`src/rtl/alu_writeback_pkg.sv`:
```
// Shared definitions for the ALU write-back slice of the 4-bit datapath.
// Holds control-word bit positions, FSM state encoding and width defaults.
package alu_writeback_pkg;

  localparam int DATA_W_DEF = 8;
  localparam int REG_W_DEF  = 4;
  localparam int CTRL_W     = 16;

  // Control word bit positions. Only the WR_* bits matter to write-back;
  // the select/accumulate bits belong to the operand path upstream.
  localparam int CTRL_SEL_A    = 3;
  localparam int CTRL_SEL_B    = 4;
  localparam int CTRL_ACC_NZ_A = 7;
  localparam int CTRL_WR_A     = 8;
  localparam int CTRL_WR_B     = 9;
  localparam int CTRL_WR_FLAGS = 10;

  typedef enum logic {
    IDLE   = 1'b0,
    COMMIT = 1'b1
  } wb_state_e;

endpackage

```
`src/rtl/alu_wb_flag_gen.sv`:
```
// Status flag decode for a committed ALU result.
//   data_i : full-width ALU result
//   zero_o : result is zero across all DATA_W bits
//   ovf_o  : result has bits above REG_W set (lost by truncation)
module alu_wb_flag_gen #(
  parameter int DATA_W = 8,
  parameter int REG_W  = 4
) (
  input  logic [DATA_W-1:0] data_i,
  output logic              zero_o,
  output logic              ovf_o
);

  assign zero_o = (data_i == '0);
  assign ovf_o  = |data_i[DATA_W-1:REG_W];

endmodule

```
`src/rtl/alu_writeback.sv`:
```
// ALU write-back unit: accepts an ALU result over valid/ready, narrows it to
// REG_W bits and commits it to Register A and/or B, and updates status flags.
// Two-state FSM (IDLE -> COMMIT -> IDLE), so at most one result per 2 cycles.
//
// Optional feature macro: ALU_WB_FLAGS_EN compiles in flag_zero/flag_ovf
// logic; without it both flags are tied to 0 and WR_FLAGS is ignored.
//
// Ports:
//   clk, reset        : clock, synchronous active-high reset
//   wb_valid/wb_ready : result handshake (transfer when both high at an edge)
//   wb_data           : ALU result, DATA_W bits
//   control           : 16-bit control word; bits 8/9/10 = WR_A/WR_B/WR_FLAGS
//   reg_a, reg_b      : architectural registers fed back to the ALU
//   flag_zero/ovf     : status from the last flag-writing result
//   wb_done           : one-cycle pulse during the commit cycle
module alu_writeback
  import alu_writeback_pkg::*;
#(
  parameter int DATA_W = DATA_W_DEF,
  parameter int REG_W  = REG_W_DEF
) (
  input  logic              clk,
  input  logic              reset,
  input  logic              wb_valid,
  output logic              wb_ready,
  input  logic [DATA_W-1:0] wb_data,
  input  logic [CTRL_W-1:0] control,
  output logic [REG_W-1:0]  reg_a,
  output logic [REG_W-1:0]  reg_b,
  output logic              flag_zero,
  output logic              flag_ovf,
  output logic              wb_done
);

  wb_state_e         state_q;
  logic              ready_q;
  logic              done_q;
  logic [DATA_W-1:0] data_q;
  // wr_q[0]=WR_A, wr_q[1]=WR_B, wr_q[2]=WR_FLAGS
  logic [2:0]        wr_q;
  logic [REG_W-1:0]  reg_a_q;
  logic [REG_W-1:0]  reg_b_q;

  // Ready is a register rather than a state decode so it reads 0 for the
  // whole of reset and no input ever reaches an output combinationally.
  always_ff @(posedge clk) begin
    if (reset) begin
      state_q <= IDLE;
      ready_q <= 1'b0;
      done_q  <= 1'b0;
      data_q  <= '0;
      wr_q    <= '0;
      reg_a_q <= '0;
      reg_b_q <= '0;
    end else begin
      case (state_q)
        IDLE: begin
          if (wb_valid && ready_q) begin
            data_q  <= wb_data;
            wr_q    <= control[CTRL_WR_FLAGS:CTRL_WR_A];
            state_q <= COMMIT;
            ready_q <= 1'b0;
            done_q  <= 1'b1;
          end else begin
            ready_q <= 1'b1;
            done_q  <= 1'b0;
          end
        end
        COMMIT: begin
          // Writes come only from the holding registers; live inputs are
          // ignored here so the producer may change them freely.
          if (wr_q[0]) reg_a_q <= data_q[REG_W-1:0];
          if (wr_q[1]) reg_b_q <= data_q[REG_W-1:0];
          state_q <= IDLE;
          ready_q <= 1'b1;
          done_q  <= 1'b0;
        end
        default: begin
          state_q <= IDLE;
          ready_q <= 1'b0;
          done_q  <= 1'b0;
        end
      endcase
    end
  end

`ifdef ALU_WB_FLAGS_EN
  logic zero_d, ovf_d;
  logic zero_q, ovf_q;

  alu_wb_flag_gen #(
    .DATA_W (DATA_W),
    .REG_W  (REG_W)
  ) u_flag_gen (
    .data_i (data_q),
    .zero_o (zero_d),
    .ovf_o  (ovf_d)
  );

  always_ff @(posedge clk) begin
    if (reset) begin
      zero_q <= 1'b0;
      ovf_q  <= 1'b0;
    end else if (state_q == COMMIT && wr_q[2]) begin
      zero_q <= zero_d;
      ovf_q  <= ovf_d;
    end
  end

  assign flag_zero = zero_q;
  assign flag_ovf  = ovf_q;
`else
  // Upper result bits and WR_FLAGS only feed the flags.
  logic unused_flag_src;
  assign unused_flag_src = ^{data_q[DATA_W-1:REG_W], wr_q[2]};
  assign flag_zero = 1'b0;
  assign flag_ovf  = 1'b0;
`endif

  // Select/accumulate bits of the control word are consumed upstream.
  logic unused_ctrl;
  assign unused_ctrl = ^{control[CTRL_W-1:CTRL_WR_FLAGS+1], control[CTRL_WR_A-1:0]};

  assign wb_ready = ready_q;
  assign wb_done  = done_q;
  assign reg_a    = reg_a_q;
  assign reg_b    = reg_b_q;

endmodule

```
`config.mk`:
```
export PLATFORM = asap7
export DESIGN_NAME = alu_writeback
export DESIGN_NICKNAME = d
export VERILOG_FILES = /design/src/rtl/alu_writeback_pkg.sv /design/src/rtl/alu_wb_flag_gen.sv /design/src/rtl/alu_writeback.sv
export SDC_FILE = /design/constraint.sdc
export NUM_CORES = 1
export LEC_CHECK = 0
export BUFFER_PORTS_ARGS = -buffer_cell BUFx2_ASAP7_75t_R
export CAP_MARGIN = 10
export CORE_AREA = 1 1 5.9 6.1
export CORNER = BC
export CTS_BUF_LIST = BUFx4_ASAP7_75t_R BUFx8_ASAP7_75t_R BUFx16f_ASAP7_75t_R
export CTS_CLUSTER_DIAMETER = 40
export CTS_CLUSTER_SIZE = 40
export DETAILED_ROUTE_END_ITERATION = 8
export DIE_AREA = 0 0 6.9 7.1
export PLACE_DENSITY = 0.87
export SETUP_SLACK_MARGIN = 50.0
export SLEW_MARGIN = 25
export SYNTH_ARGS = -nofsm -noshare
export SYNTH_HDL_FRONTEND = slang
export SYNTH_SLANG_ARGS = --single-unit
```
`constraint.sdc`:
```
# times in ps, capacitances in fF
create_clock -name clk -period 165 [get_ports clk]
set_input_delay 8.25 -clock clk [delete_from_list [all_inputs] [get_ports clk]]
set_output_delay 8.25 -clock clk [all_outputs]
set_load 1 [all_outputs]
```
==> flow_summary.ini, run 1 <==
[timing]
slew_violations = 0
fin_crit_ps = 123
tightest_slew_ps = 48.5
fin_skew_ps = 1.38
max_clock_freq_mhz = 8130
setup_tns_ps = 0
hold_viol = 0
finalSetupViolCount = 0
setup_ws_ps = 42.0
relSlewSlack_pct = 84.8
whs_ps = 4.85
rsz0062_at_grt = yes
final.period_utilization_pct = 74.5

[cells_and_area]
final_nets = 132
area_growth_pct = 42.0
drive_gt1_share_pct = 54.8
final_util_pct = 61.5
diodes = 0

[worst_setup_path]
critical_path_arrival_ps = 115
critPathKind = reg2out
setup.worst_path.end_class = primary output
cp.required_ps = 157
worstSetupStartpointType = flip-flop
path_max_fanout = 2
r2r_slack_ps = 43

[detailed_routing]
drtIter0Drc = 9
num_vias = 682
post_drt_wl_per_cell_um = 1.29
post_drt_via_cell_ratio = 4.87
final_antenna_net_count = 0
totalWireLength_um = 180
first_pass_iters = 2
drc = 0

[global_route]
grt_pass1_vias = 699
grt_pass1_wl_um = 315
grt_max_degree = 16
gr-total-overflow = 0
grtUsageTotal_pct = 5.11

[clock_network]
cts_max_level = 1
cts_buffers = 3
clockBufferDepth = 2
cts_tree = built
cts.sinks = 16
root_buffer = BUFx4
clkLatencyLatePin_ps = 37
cts.clk_slew.worst_paths_ps = 14

[synth]
ys_seq_elements = 16
synth.most_common_cell = DFFHQNx1
ys_types = 18
synth-main-ff-cell = DFFHQNx1
synthCells = 73
yosys-top-cells-count = DFFHQNx1 (16), INVx1 (9), NOR2x1 (9), NAND2x1 (8), OA211x2 (8)
synth_seq_area_share_pct = 45.6
postSynth.asyncResetShare_pct = 0
yosys_warnings = 1
netlist_area_um2 = 10.2
avgSynthCellArea_um2 = 0.140
yosysTopAreaCell = DFFHQNx1
yosysTopAreaCellShare_pct = 45.6
synth.area.top_cells = DFFHQNx1 (46%), OA211x2 (9.1%), NOR2x1 (7.7%)

[placement]
pre_cts_slack_ps = 33.3
dp.final_hpwl_um = 119
port_buffers = 18
place_congestion = 0.522

[power_and_ir_drop]
p_leak_nw = 9.01
p_per_area_mw_per_mm2 = 21600
ir_drop_v = 0.0119

[run]
drv_cap = 0

[floorplan]
ios = 39
coreArea_um2 = 23.6
rows = 18
start_util_pct = 43.3
die_h_um = 7.10
dieWidth_um = 6.90
die-area_um2 = 49.0

[run_status]
status = completed

[hold_path]
hold_class = in2reg
-- final timing paths --
check / from / end / cells past startpoint
max: wb_done / wb_done / 3
min reg2reg: reg_b[1] / reg_b[1] / 2
min: reset / wb_done / 3
max reg2reg: wb_done / data_q[3] / 4
-- cell type report --
type | instances | area [µm²]
Timing Repair Buffer | 31 | 2.55
Tie cell | 2 | 0.0875
Fill cell | 122 | 9.08
Inverter | 12 | 0.685
Sequential cell | 16 | 4.67
Clock buffer | 4 | 0.481
Multi-Input combinational cell | 39 | 5.02
Tap cell | 36 | 1.05
-- where the power goes --
part	leakage [nW]	switching [mW]	internal [mW]
Sequential	2.62	0.00440	0.152
Combinational	6.01	0.0192	0.0207
Clock	0.381	0.0471	0.0706
Total	9.01	0.0707	0.243
-- repair_timing --
| action | in CTS | in global routing |
|---|---|---|
| resized for setup | 8 | 2 |
| pin swaps | 6 | 6 |
| setup endpoints to repair | 18 | 18 |
| setup buffers | 3 | 2 |
| hold buffers | 7 | 0 |
| endpoints found under the hold margin | 7 | 0 |
-- metrics by stage --
step | cells | power [mW] | instance area (µm²)
after floorplan | 74 | 0.184 | 10.3
after global placement | 124 | 0.186 | 11.9
after detailed placement | 124 | 0.187 | 11.9
after CTS | 138 | 0.311 | 14.0
after global routing | 140 | 0.322 | 14.5
final | 140 | 0.314 | 14.5
-- critical path, stage by stage, from the launching register on --
cell	delay, ps
DFFHQNx1	41
BUFx3	19
INVx4	6
BUFx6f	11
-- registers in the layout, indices dropped and copies added (netlist names) --
| signal | count |
|---|---|
| wb_ready | 1 |
| wb_done | 1 |
| wr_q | 2 |
| data_q | 4 |
| reg_a | 4 |
| reg_b | 4 |
-- layout by cell type (no fill, tap or decap), types with 2 or more instances in the layout --
| cell | synthesis | routed |
|---|---|---|
| BUFx2 | 2 | 23 |
| DFFHQNx1 | 16 | 16 |
| INVx1 | 9 | 9 |
| NAND2x1 | 8 | 8 |
| OA211x2 | 8 | 8 |
| NOR2x1 | 9 | 7 |
| AND5x2 | 1 | 6 |
| AO21x1 | 5 | 5 |
| BUFx3 | 0 | 5 |
| BUFx4 | 0 | 3 |
| BUFx6f | 1 | 3 |
| NOR2x2 | 0 | 2 |
| TIELOx1 | 1 | 2 |
-- kinds of logic after synthesis --
logic type | synth area share [%]
AO/OA/AOI/OAI | 14.4
buffers and inverters | 14.7
flip-flops | 45.6
other | 0.427
AND/OR/NAND/NOR | 24.9
-- layer usage --
layer	routed length (µm)	up-vias	part of all wire, %	track usage [%]
M1	-	301	-	-
M2	64	343	36	8.56
M3	92	32	51	11.2
M4	20	6	11	4.09
M5	2	0	1.1	0.966
M6	0	0	0	0
M7	0	-	0	0
Power figures use the tool's default switching activity.
==> run 2: changes to the inputs <==
--- a/config.mk
+++ b/config.mk
@@ -5,16 +5,17 @@
 export SDC_FILE = /design/constraint.sdc
 export NUM_CORES = 1
 export LEC_CHECK = 0
+export ABC_AREA = 1
 export BUFFER_PORTS_ARGS = -buffer_cell BUFx2_ASAP7_75t_R
 export CAP_MARGIN = 10
-export CORE_AREA = 1 1 5.9 6.1
+export CORE_AREA = 1 1 6.1 6.3
 export CORNER = BC
 export CTS_BUF_LIST = BUFx4_ASAP7_75t_R BUFx8_ASAP7_75t_R BUFx16f_ASAP7_75t_R
 export CTS_CLUSTER_DIAMETER = 40
 export CTS_CLUSTER_SIZE = 40
 export DETAILED_ROUTE_END_ITERATION = 8
-export DIE_AREA = 0 0 6.9 7.1
-export PLACE_DENSITY = 0.87
+export DIE_AREA = 0 0 7.1 7.3
+export PLACE_DENSITY = 0.85
 export SETUP_SLACK_MARGIN = 50.0
 export SLEW_MARGIN = 25
 export SYNTH_ARGS = -nofsm -noshare
==> constraint.sdc (replaced) <==
# times in ps, capacitances in fF
create_clock -name clk -period 113 [get_ports clk]
set_input_delay 5.65 -clock clk [delete_from_list [all_inputs] [get_ports clk]]
set_output_delay 5.65 -clock clk [all_outputs]
set_load 1 [all_outputs]
==> run 2 against run 1 <==
Against the previous run:
- the flow now finishes with violations (negative setup slack)
- utilization down 0.48 points
- synthesized cell count up 8.2%
- highest routed layer unchanged
- setup slack worse by 49 ps
- critical path type is now reg2reg
- wire length up 4.4%
- first-iteration DRC count up 89%
- register-to-register slack worse by 49 ps
- count of clock-buffer cells in the layout unchanged
- cell count up 20%
==> flow_summary.ini, run 2 <==
[run_status]
status = finished, violations left
violations = negative setup slack

[clock_network]
cts.clk_slew.worst_paths_ps = 15
cts.sinks = 16
clkLatencyLatePin_ps = 38
cts_tree = built
root_buffer = BUFx4
clockBufferDepth = 2
cts_max_level = 1
cts_buffers = 3

[floorplan]
dieWidth_um = 7.10
start_util_pct = 39.7
die-area_um2 = 51.8
rows = 19
die_h_um = 7.30
ios = 39
coreArea_um2 = 25.8

[global_route]
grt_pass1_vias = 787
grtUsageTotal_pct = 5.08
grt.busiest_layer = M3
grt_util_m4_pct = 2.52
gr-total-overflow = 0
m2_usage_pct = 8.46
grt_max_degree = 10
grtUsagem3_pct = 10.5
grt_pass1_wl_um = 318

[run]
drv_cap = 0

[timing]
fin_skew_ps = 1.92
max_clock_freq_mhz = 8370
relSlewSlack_pct = 88.7
setup_tns_ps = -54.0
tightest_slew_ps = 36.1
slew_violations = 0
fin_crit_ps = 119
rsz0062_at_grt = yes
final.period_utilization_pct = 106
setup_ws_ps = -6.49
whs_ps = 1.69
finalSetupViolCount = 13
hold_viol = 0

[power_and_ir_drop]
switching_share_pct = 24.3
p_int_mw = 0.343
ir_drop_v = 0.0105
p_clk_share_pct = 33.7
p_sw_mw = 0.110
combPwrFrac_pct = 16.0
p_per_area_mw_per_mm2 = 28800
power_frac_seq_pct = 50.3
p_leak_nw = 10.1
total_power_mw = 0.453

[worst_setup_path]
r2r_slack_ps = -6
worstSetupStartpointType = flip-flop
path_max_fanout = 8
ff2ff_path_depth = 4
setup.worst_path.end_class = flip-flop
r2r-start = wb_done
critPathKind = reg2reg
crit_end = reg_a[2]
cp.required_ps = 144
startpoint = wb_done
r2r_end = reg_a[2]
critical_path_arrival_ps = 150

[cells_and_area]
final_common_cell = BUFx3
final_cell_mix = BUFx3 (25), BUFx2 (24), INVx1 (15), DFFHQNx1 (15), AOI21x1 (14)
regArea_um2 = 4.68
area_growth_pct = 53.7
finalNonFillerCells = 168
final_util_pct = 61.1
multi_input_area_um2 = 4.43
diodes = 0
final_nets = 158
drive_gt1_share_pct = 54.6
fillerInstances = 142

[synth]
yosys-top-cells-count = INVx1 (17), DFFHQNx1 (16), AOI21x1 (14), OA21x2 (8)
synth.area.top_cells = DFFHQNx1 (46%), AOI21x1 (16%), OA21x2 (8.0%)
yosys_warnings = 1
yosysTopAreaCell = DFFHQNx1
synth_seq_area_share_pct = 45.6
synthCells = 79
ys_seq_elements = 16
ys_types = 14
yosysTopAreaCellShare_pct = 45.6
synth-main-ff-cell = DFFHQNx1
synth.most_common_cell = INVx1
avgSynthCellArea_um2 = 0.130
postSynth.asyncResetShare_pct = 0
netlist_area_um2 = 10.2

[detailed_routing]
totalWireLength_um = 188
final_antenna_net_count = 0
post_drt_via_cell_ratio = 4.69
drtIter0Drc = 17
num_vias = 788
drc = 0
post_drt_wl_per_cell_um = 1.12
first_pass_iters = 3

[placement]
dpl.cell_count = 134
dp.final_hpwl_um = 122
place_congestion = 0.473
port_buffers = 18

[hold_path]
hold_class = in2reg
## run 2: timing repair
action | in CTS | in global routing
endpoints found under the hold margin | 7 | 0
hold buffers | 16 | 0
setup buffers | 9 | 5
setup endpoints to repair | 26 | 26
gates cloned | 0 | 0
resized for setup | 17 | 0
pin swaps | 14 | 3
## run 2: critical path, stage by stage, from the launching register on
cell      delay (ps)
DFFHQNx2          50
BUFx3             18
NOR2x2            14
AOI21x1           11
OA21x2            17
## run 2: cell type report
| type | instances | area share (%) |
|---|---|---|
| inverter | 17 | 5.00 |
| multi-input combinational | 40 | 28.2 |
| clock buffer | 4 | 2.59 |
| sequential | 16 | 29.7 |
| tie | 2 | 0.556 |
| tap | 38 | 7.04 |
| timing repair buffer | 51 | 26.9 |
## run 2: metrics by stage
| stage | cell area, µm² | worst slack, ps |
|---|---|---|
| 2_1_floorplan | 10.4 | -10.8 |
| 3_3_place_gp | 12.5 | -9.12 |
| 3_5_place_dp | 12.5 | -10.7 |
| 4_1_cts | 15.3 | -5.66 |
| 5_1_grt | 15.7 | -8.83 |
| 6_report | 15.7 | -6.49 |
## run 2: worst min-delay path by stage
stage | start | to | slack (ps) | depth (start not counted)
finish | reset | wb_done | 2 | 4
CTS | reset | wb_done | 2 | 4
detailed placement | wb_data[2] | data_q[2] | 24 | 3
floorplan | wb_data[0] | data_q[0] | 10 | 2
global route | reset | wb_done | 2 | 4
global placement | control[8] | wr_q[0] | 23 | 3
## run 2: logic make-up (layout without fill, tap and decap cells)
family	after synthesis	count (layout)	synth area share (%)
buf+inv	22	72	11.8
other cells	1	2	0.427
simple gates	12	12	11.4
compound gates	28	28	30.8
flops	16	16	45.6
## run 2: power by group through the flow
stage | sequential, mW | combinational [mW] | clock, mW
detailed placement | 0.235 | 0.0498 | 0
global route | 0.228 | 0.0756 | 0.160
floorplan | 0.234 | 0.0405 | 0
finish | 0.228 | 0.0724 | 0.152
CTS | 0.228 | 0.0713 | 0.153
global placement | 0.235 | 0.0493 | 0
## run 2: per-layer routing
| layer | vias up | routed length, µm |
|---|---|---|
| M1 | 341 | - |
| M2 | 393 | 63 |
| M3 | 38 | 91 |
| M4 | 16 | 17 |
| M5 | 0 | 15 |
| M6 | 0 | 0 |
| M7 | - | 0 |
==> run 3: changes to the inputs <==
--- a/config.mk
+++ b/config.mk
@@ -5,7 +5,6 @@
 export SDC_FILE = /design/constraint.sdc
 export NUM_CORES = 1
 export LEC_CHECK = 0
-export ABC_AREA = 1
 export BUFFER_PORTS_ARGS = -buffer_cell BUFx2_ASAP7_75t_R
 export CAP_MARGIN = 10
 export CORE_AREA = 1 1 6.1 6.3
==> run 3 against run 2 <==
Against the previous run:
- highest routed layer unchanged
- wire length decreased by 12%
- utilization decreased by 7.1 points
- critical path type is now reg2out
- global-route usage decreased by 0.40 points
- the run still ends with negative setup slack unresolved
- clock skew decreased by 0.34 ps
==> flow_summary.ini, run 3 (synthesized netlist as in run 1, its figures left out) <==
[clock_network]
root_buffer = BUFx4
clkLatencyLatePin_ps = 38
cts_buffers = 3
cts_max_level = 1
clockBufferDepth = 2
cts_tree = built
cts.clk_slew.worst_paths_ps = 15
cts.sinks = 16

[worst_setup_path]
r2r_slack_ps = -8
r2r-start = wb_done
critical_path_arrival_ps = 116
cp.required_ps = 107
setup.worst_path.end_class = primary output
r2r_end = data_q[3]
worstSetupStartpointType = flip-flop
critPathKind = reg2out
path_max_fanout = 9
ff2ff_path_depth = 4

[timing]
relSlewSlack_pct = 90.6
rsz0062_at_grt = yes
final.period_utilization_pct = 108
finalSetupViolCount = 18
tightest_slew_ps = 30.0
setup_ws_ps = -8.49
setup_tns_ps = -78.1
fin_skew_ps = 1.59
slew_violations = 0
fin_crit_ps = 121
max_clock_freq_mhz = 8230
hold_viol = 0

[power_and_ir_drop]
combPwrFrac_pct = 10.8
ir_drop_v = 0.0123
switching_share_pct = 22.1
p_per_area_mw_per_mm2 = 32400
total_power_mw = 0.450
p_clk_share_pct = 38.4
p_leak_nw = 9.09
p_sw_mw = 0.0993
power_frac_seq_pct = 50.7
p_int_mw = 0.351

[cells_and_area]
finalNonFillerCells = 144
fillerInstances = 147
final_cell_mix = BUFx3 (17), DFFHQNx1 (16), BUFx2 (15)
drive_gt1_share_pct = 50.9
final_nets = 134
final_util_pct = 53.9
final_common_cell = BUFx3
diodes = 0
area_growth_pct = 35.8

[detailed_routing]
num_vias = 705
final_antenna_net_count = 0
drc = 0
post_drt_via_cell_ratio = 4.90
post_drt_wl_per_cell_um = 1.15
first_pass_iters = 2
drtIter0Drc = 23
totalWireLength_um = 166

[hold_path]
hold_depth = 3
min_to = wr_q[0]
min_from = wb_valid
hold_class = in2reg

[floorplan]
coreArea_um2 = 25.8
die_h_um = 7.30
rows = 19
die-area_um2 = 51.8
dieWidth_um = 7.10
start_util_pct = 39.7
ios = 39

[placement]
place_congestion = 0.481
dp.final_hpwl_um = 130
port_buffers = 18
dpl.cell_count = 127
pre_cts_slack_ps = -8.80

[run_status]
status = finished, violations left
violations = negative setup slack

[global_route]
grt_max_degree = 16
grt_pass1_wl_um = 299
grt_pass1_vias = 760
gr-total-overflow = 0
grtUsageTotal_pct = 4.68

[run]
drv_cap = 0
run 3: cell count changes in the layout (fill, tap and decap cells not counted), moves of 2 or more:
cell / change
AOI21x1: -14
BUFx2: -9
BUFx3: -8
OA211x2: +8
OA21x2: -8
INVx1: -6
NOR2x1: +6
OAI21x1: -6
AND5x1: +5
AO21x1: +5
NAND2x1: +2
run 3: timing repair:
action | CTS | global route
hold endpoints to repair | 8 | 0
cloned | 0 | 0
hold buffers | 7 | 0
resized for setup | 10 | 0
setup buffers | 3 | 3
pin swaps | 1 | 0
endpoints found under the setup margin | 26 | 26
run 3: area by class of cell:
cell class | count | area, µm² | share of cell area, %
multi-input cells | 39 | 4.14 | 29.8
well taps | 38 | 1.11 | 7.97
repair buffers | 33 | 2.73 | 19.6
tie cells | 2 | 0.0875 | 0.630
clock buffers | 4 | 0.481 | 3.46
flip-flops and latches | 16 | 4.67 | 33.6
inverters | 12 | 0.685 | 4.93
run 3: per-layer routing:
metal | wire length, µm | part of all wire (%) | track usage [%] | vias to the layer above
M1 | - | - | - | 305
M2 | 61 | 37 | 8.05 | 360
M3 | 78 | 47 | 9.51 | 30
M4 | 18 | 11 | 3.17 | 10
M5 | 8 | 4.8 | 2.31 | 0
M6 | 0 | 0 | 0 | 0
M7 | 0 | 0 | 0 | -
run 3: worst max-delay path, cell delays in order, from the launching register on:
cell	delay [ps]
DFFHQNx1	40
BUFx6f	19
INVx4	5
BUFx3	12
run 3: how the worst max path moves through the flow:
| stage | from | end | slack [ps] | cells after the start |
|---|---|---|---|---|
| detailed placement | wb_done | data_q[2] | -9 | 4 |
| floorplan | wb_done | data_q[3] | -4 | 4 |
| finish | wb_done | wb_done | -8 | 3 |
| CTS | wb_done | wb_done | -9 | 3 |
| global placement | wb_done | wr_q[1] | -5 | 4 |
| global route | wb_done | wb_done | -12 | 3 |
run 3: metrics by stage:
stage               cell area, µm²  hold slack [ps]
floorplan                     10.4             14.1
global placement              12.2             32.7
detailed placement            12.2             32.9
CTS                           13.6             2.83
global route                  13.9             2.96
finish                        13.9             3.40
run 3: power groups by stage:
stage               Sequential [mW]  Clock (mW)  Combinational [mW]
floorplan                     0.235           0              0.0352
global placement              0.235           0              0.0394
detailed placement            0.236           0              0.0401
CTS                           0.228       0.176              0.0470
global route                  0.229       0.183              0.0511
finish                        0.228       0.173              0.0487
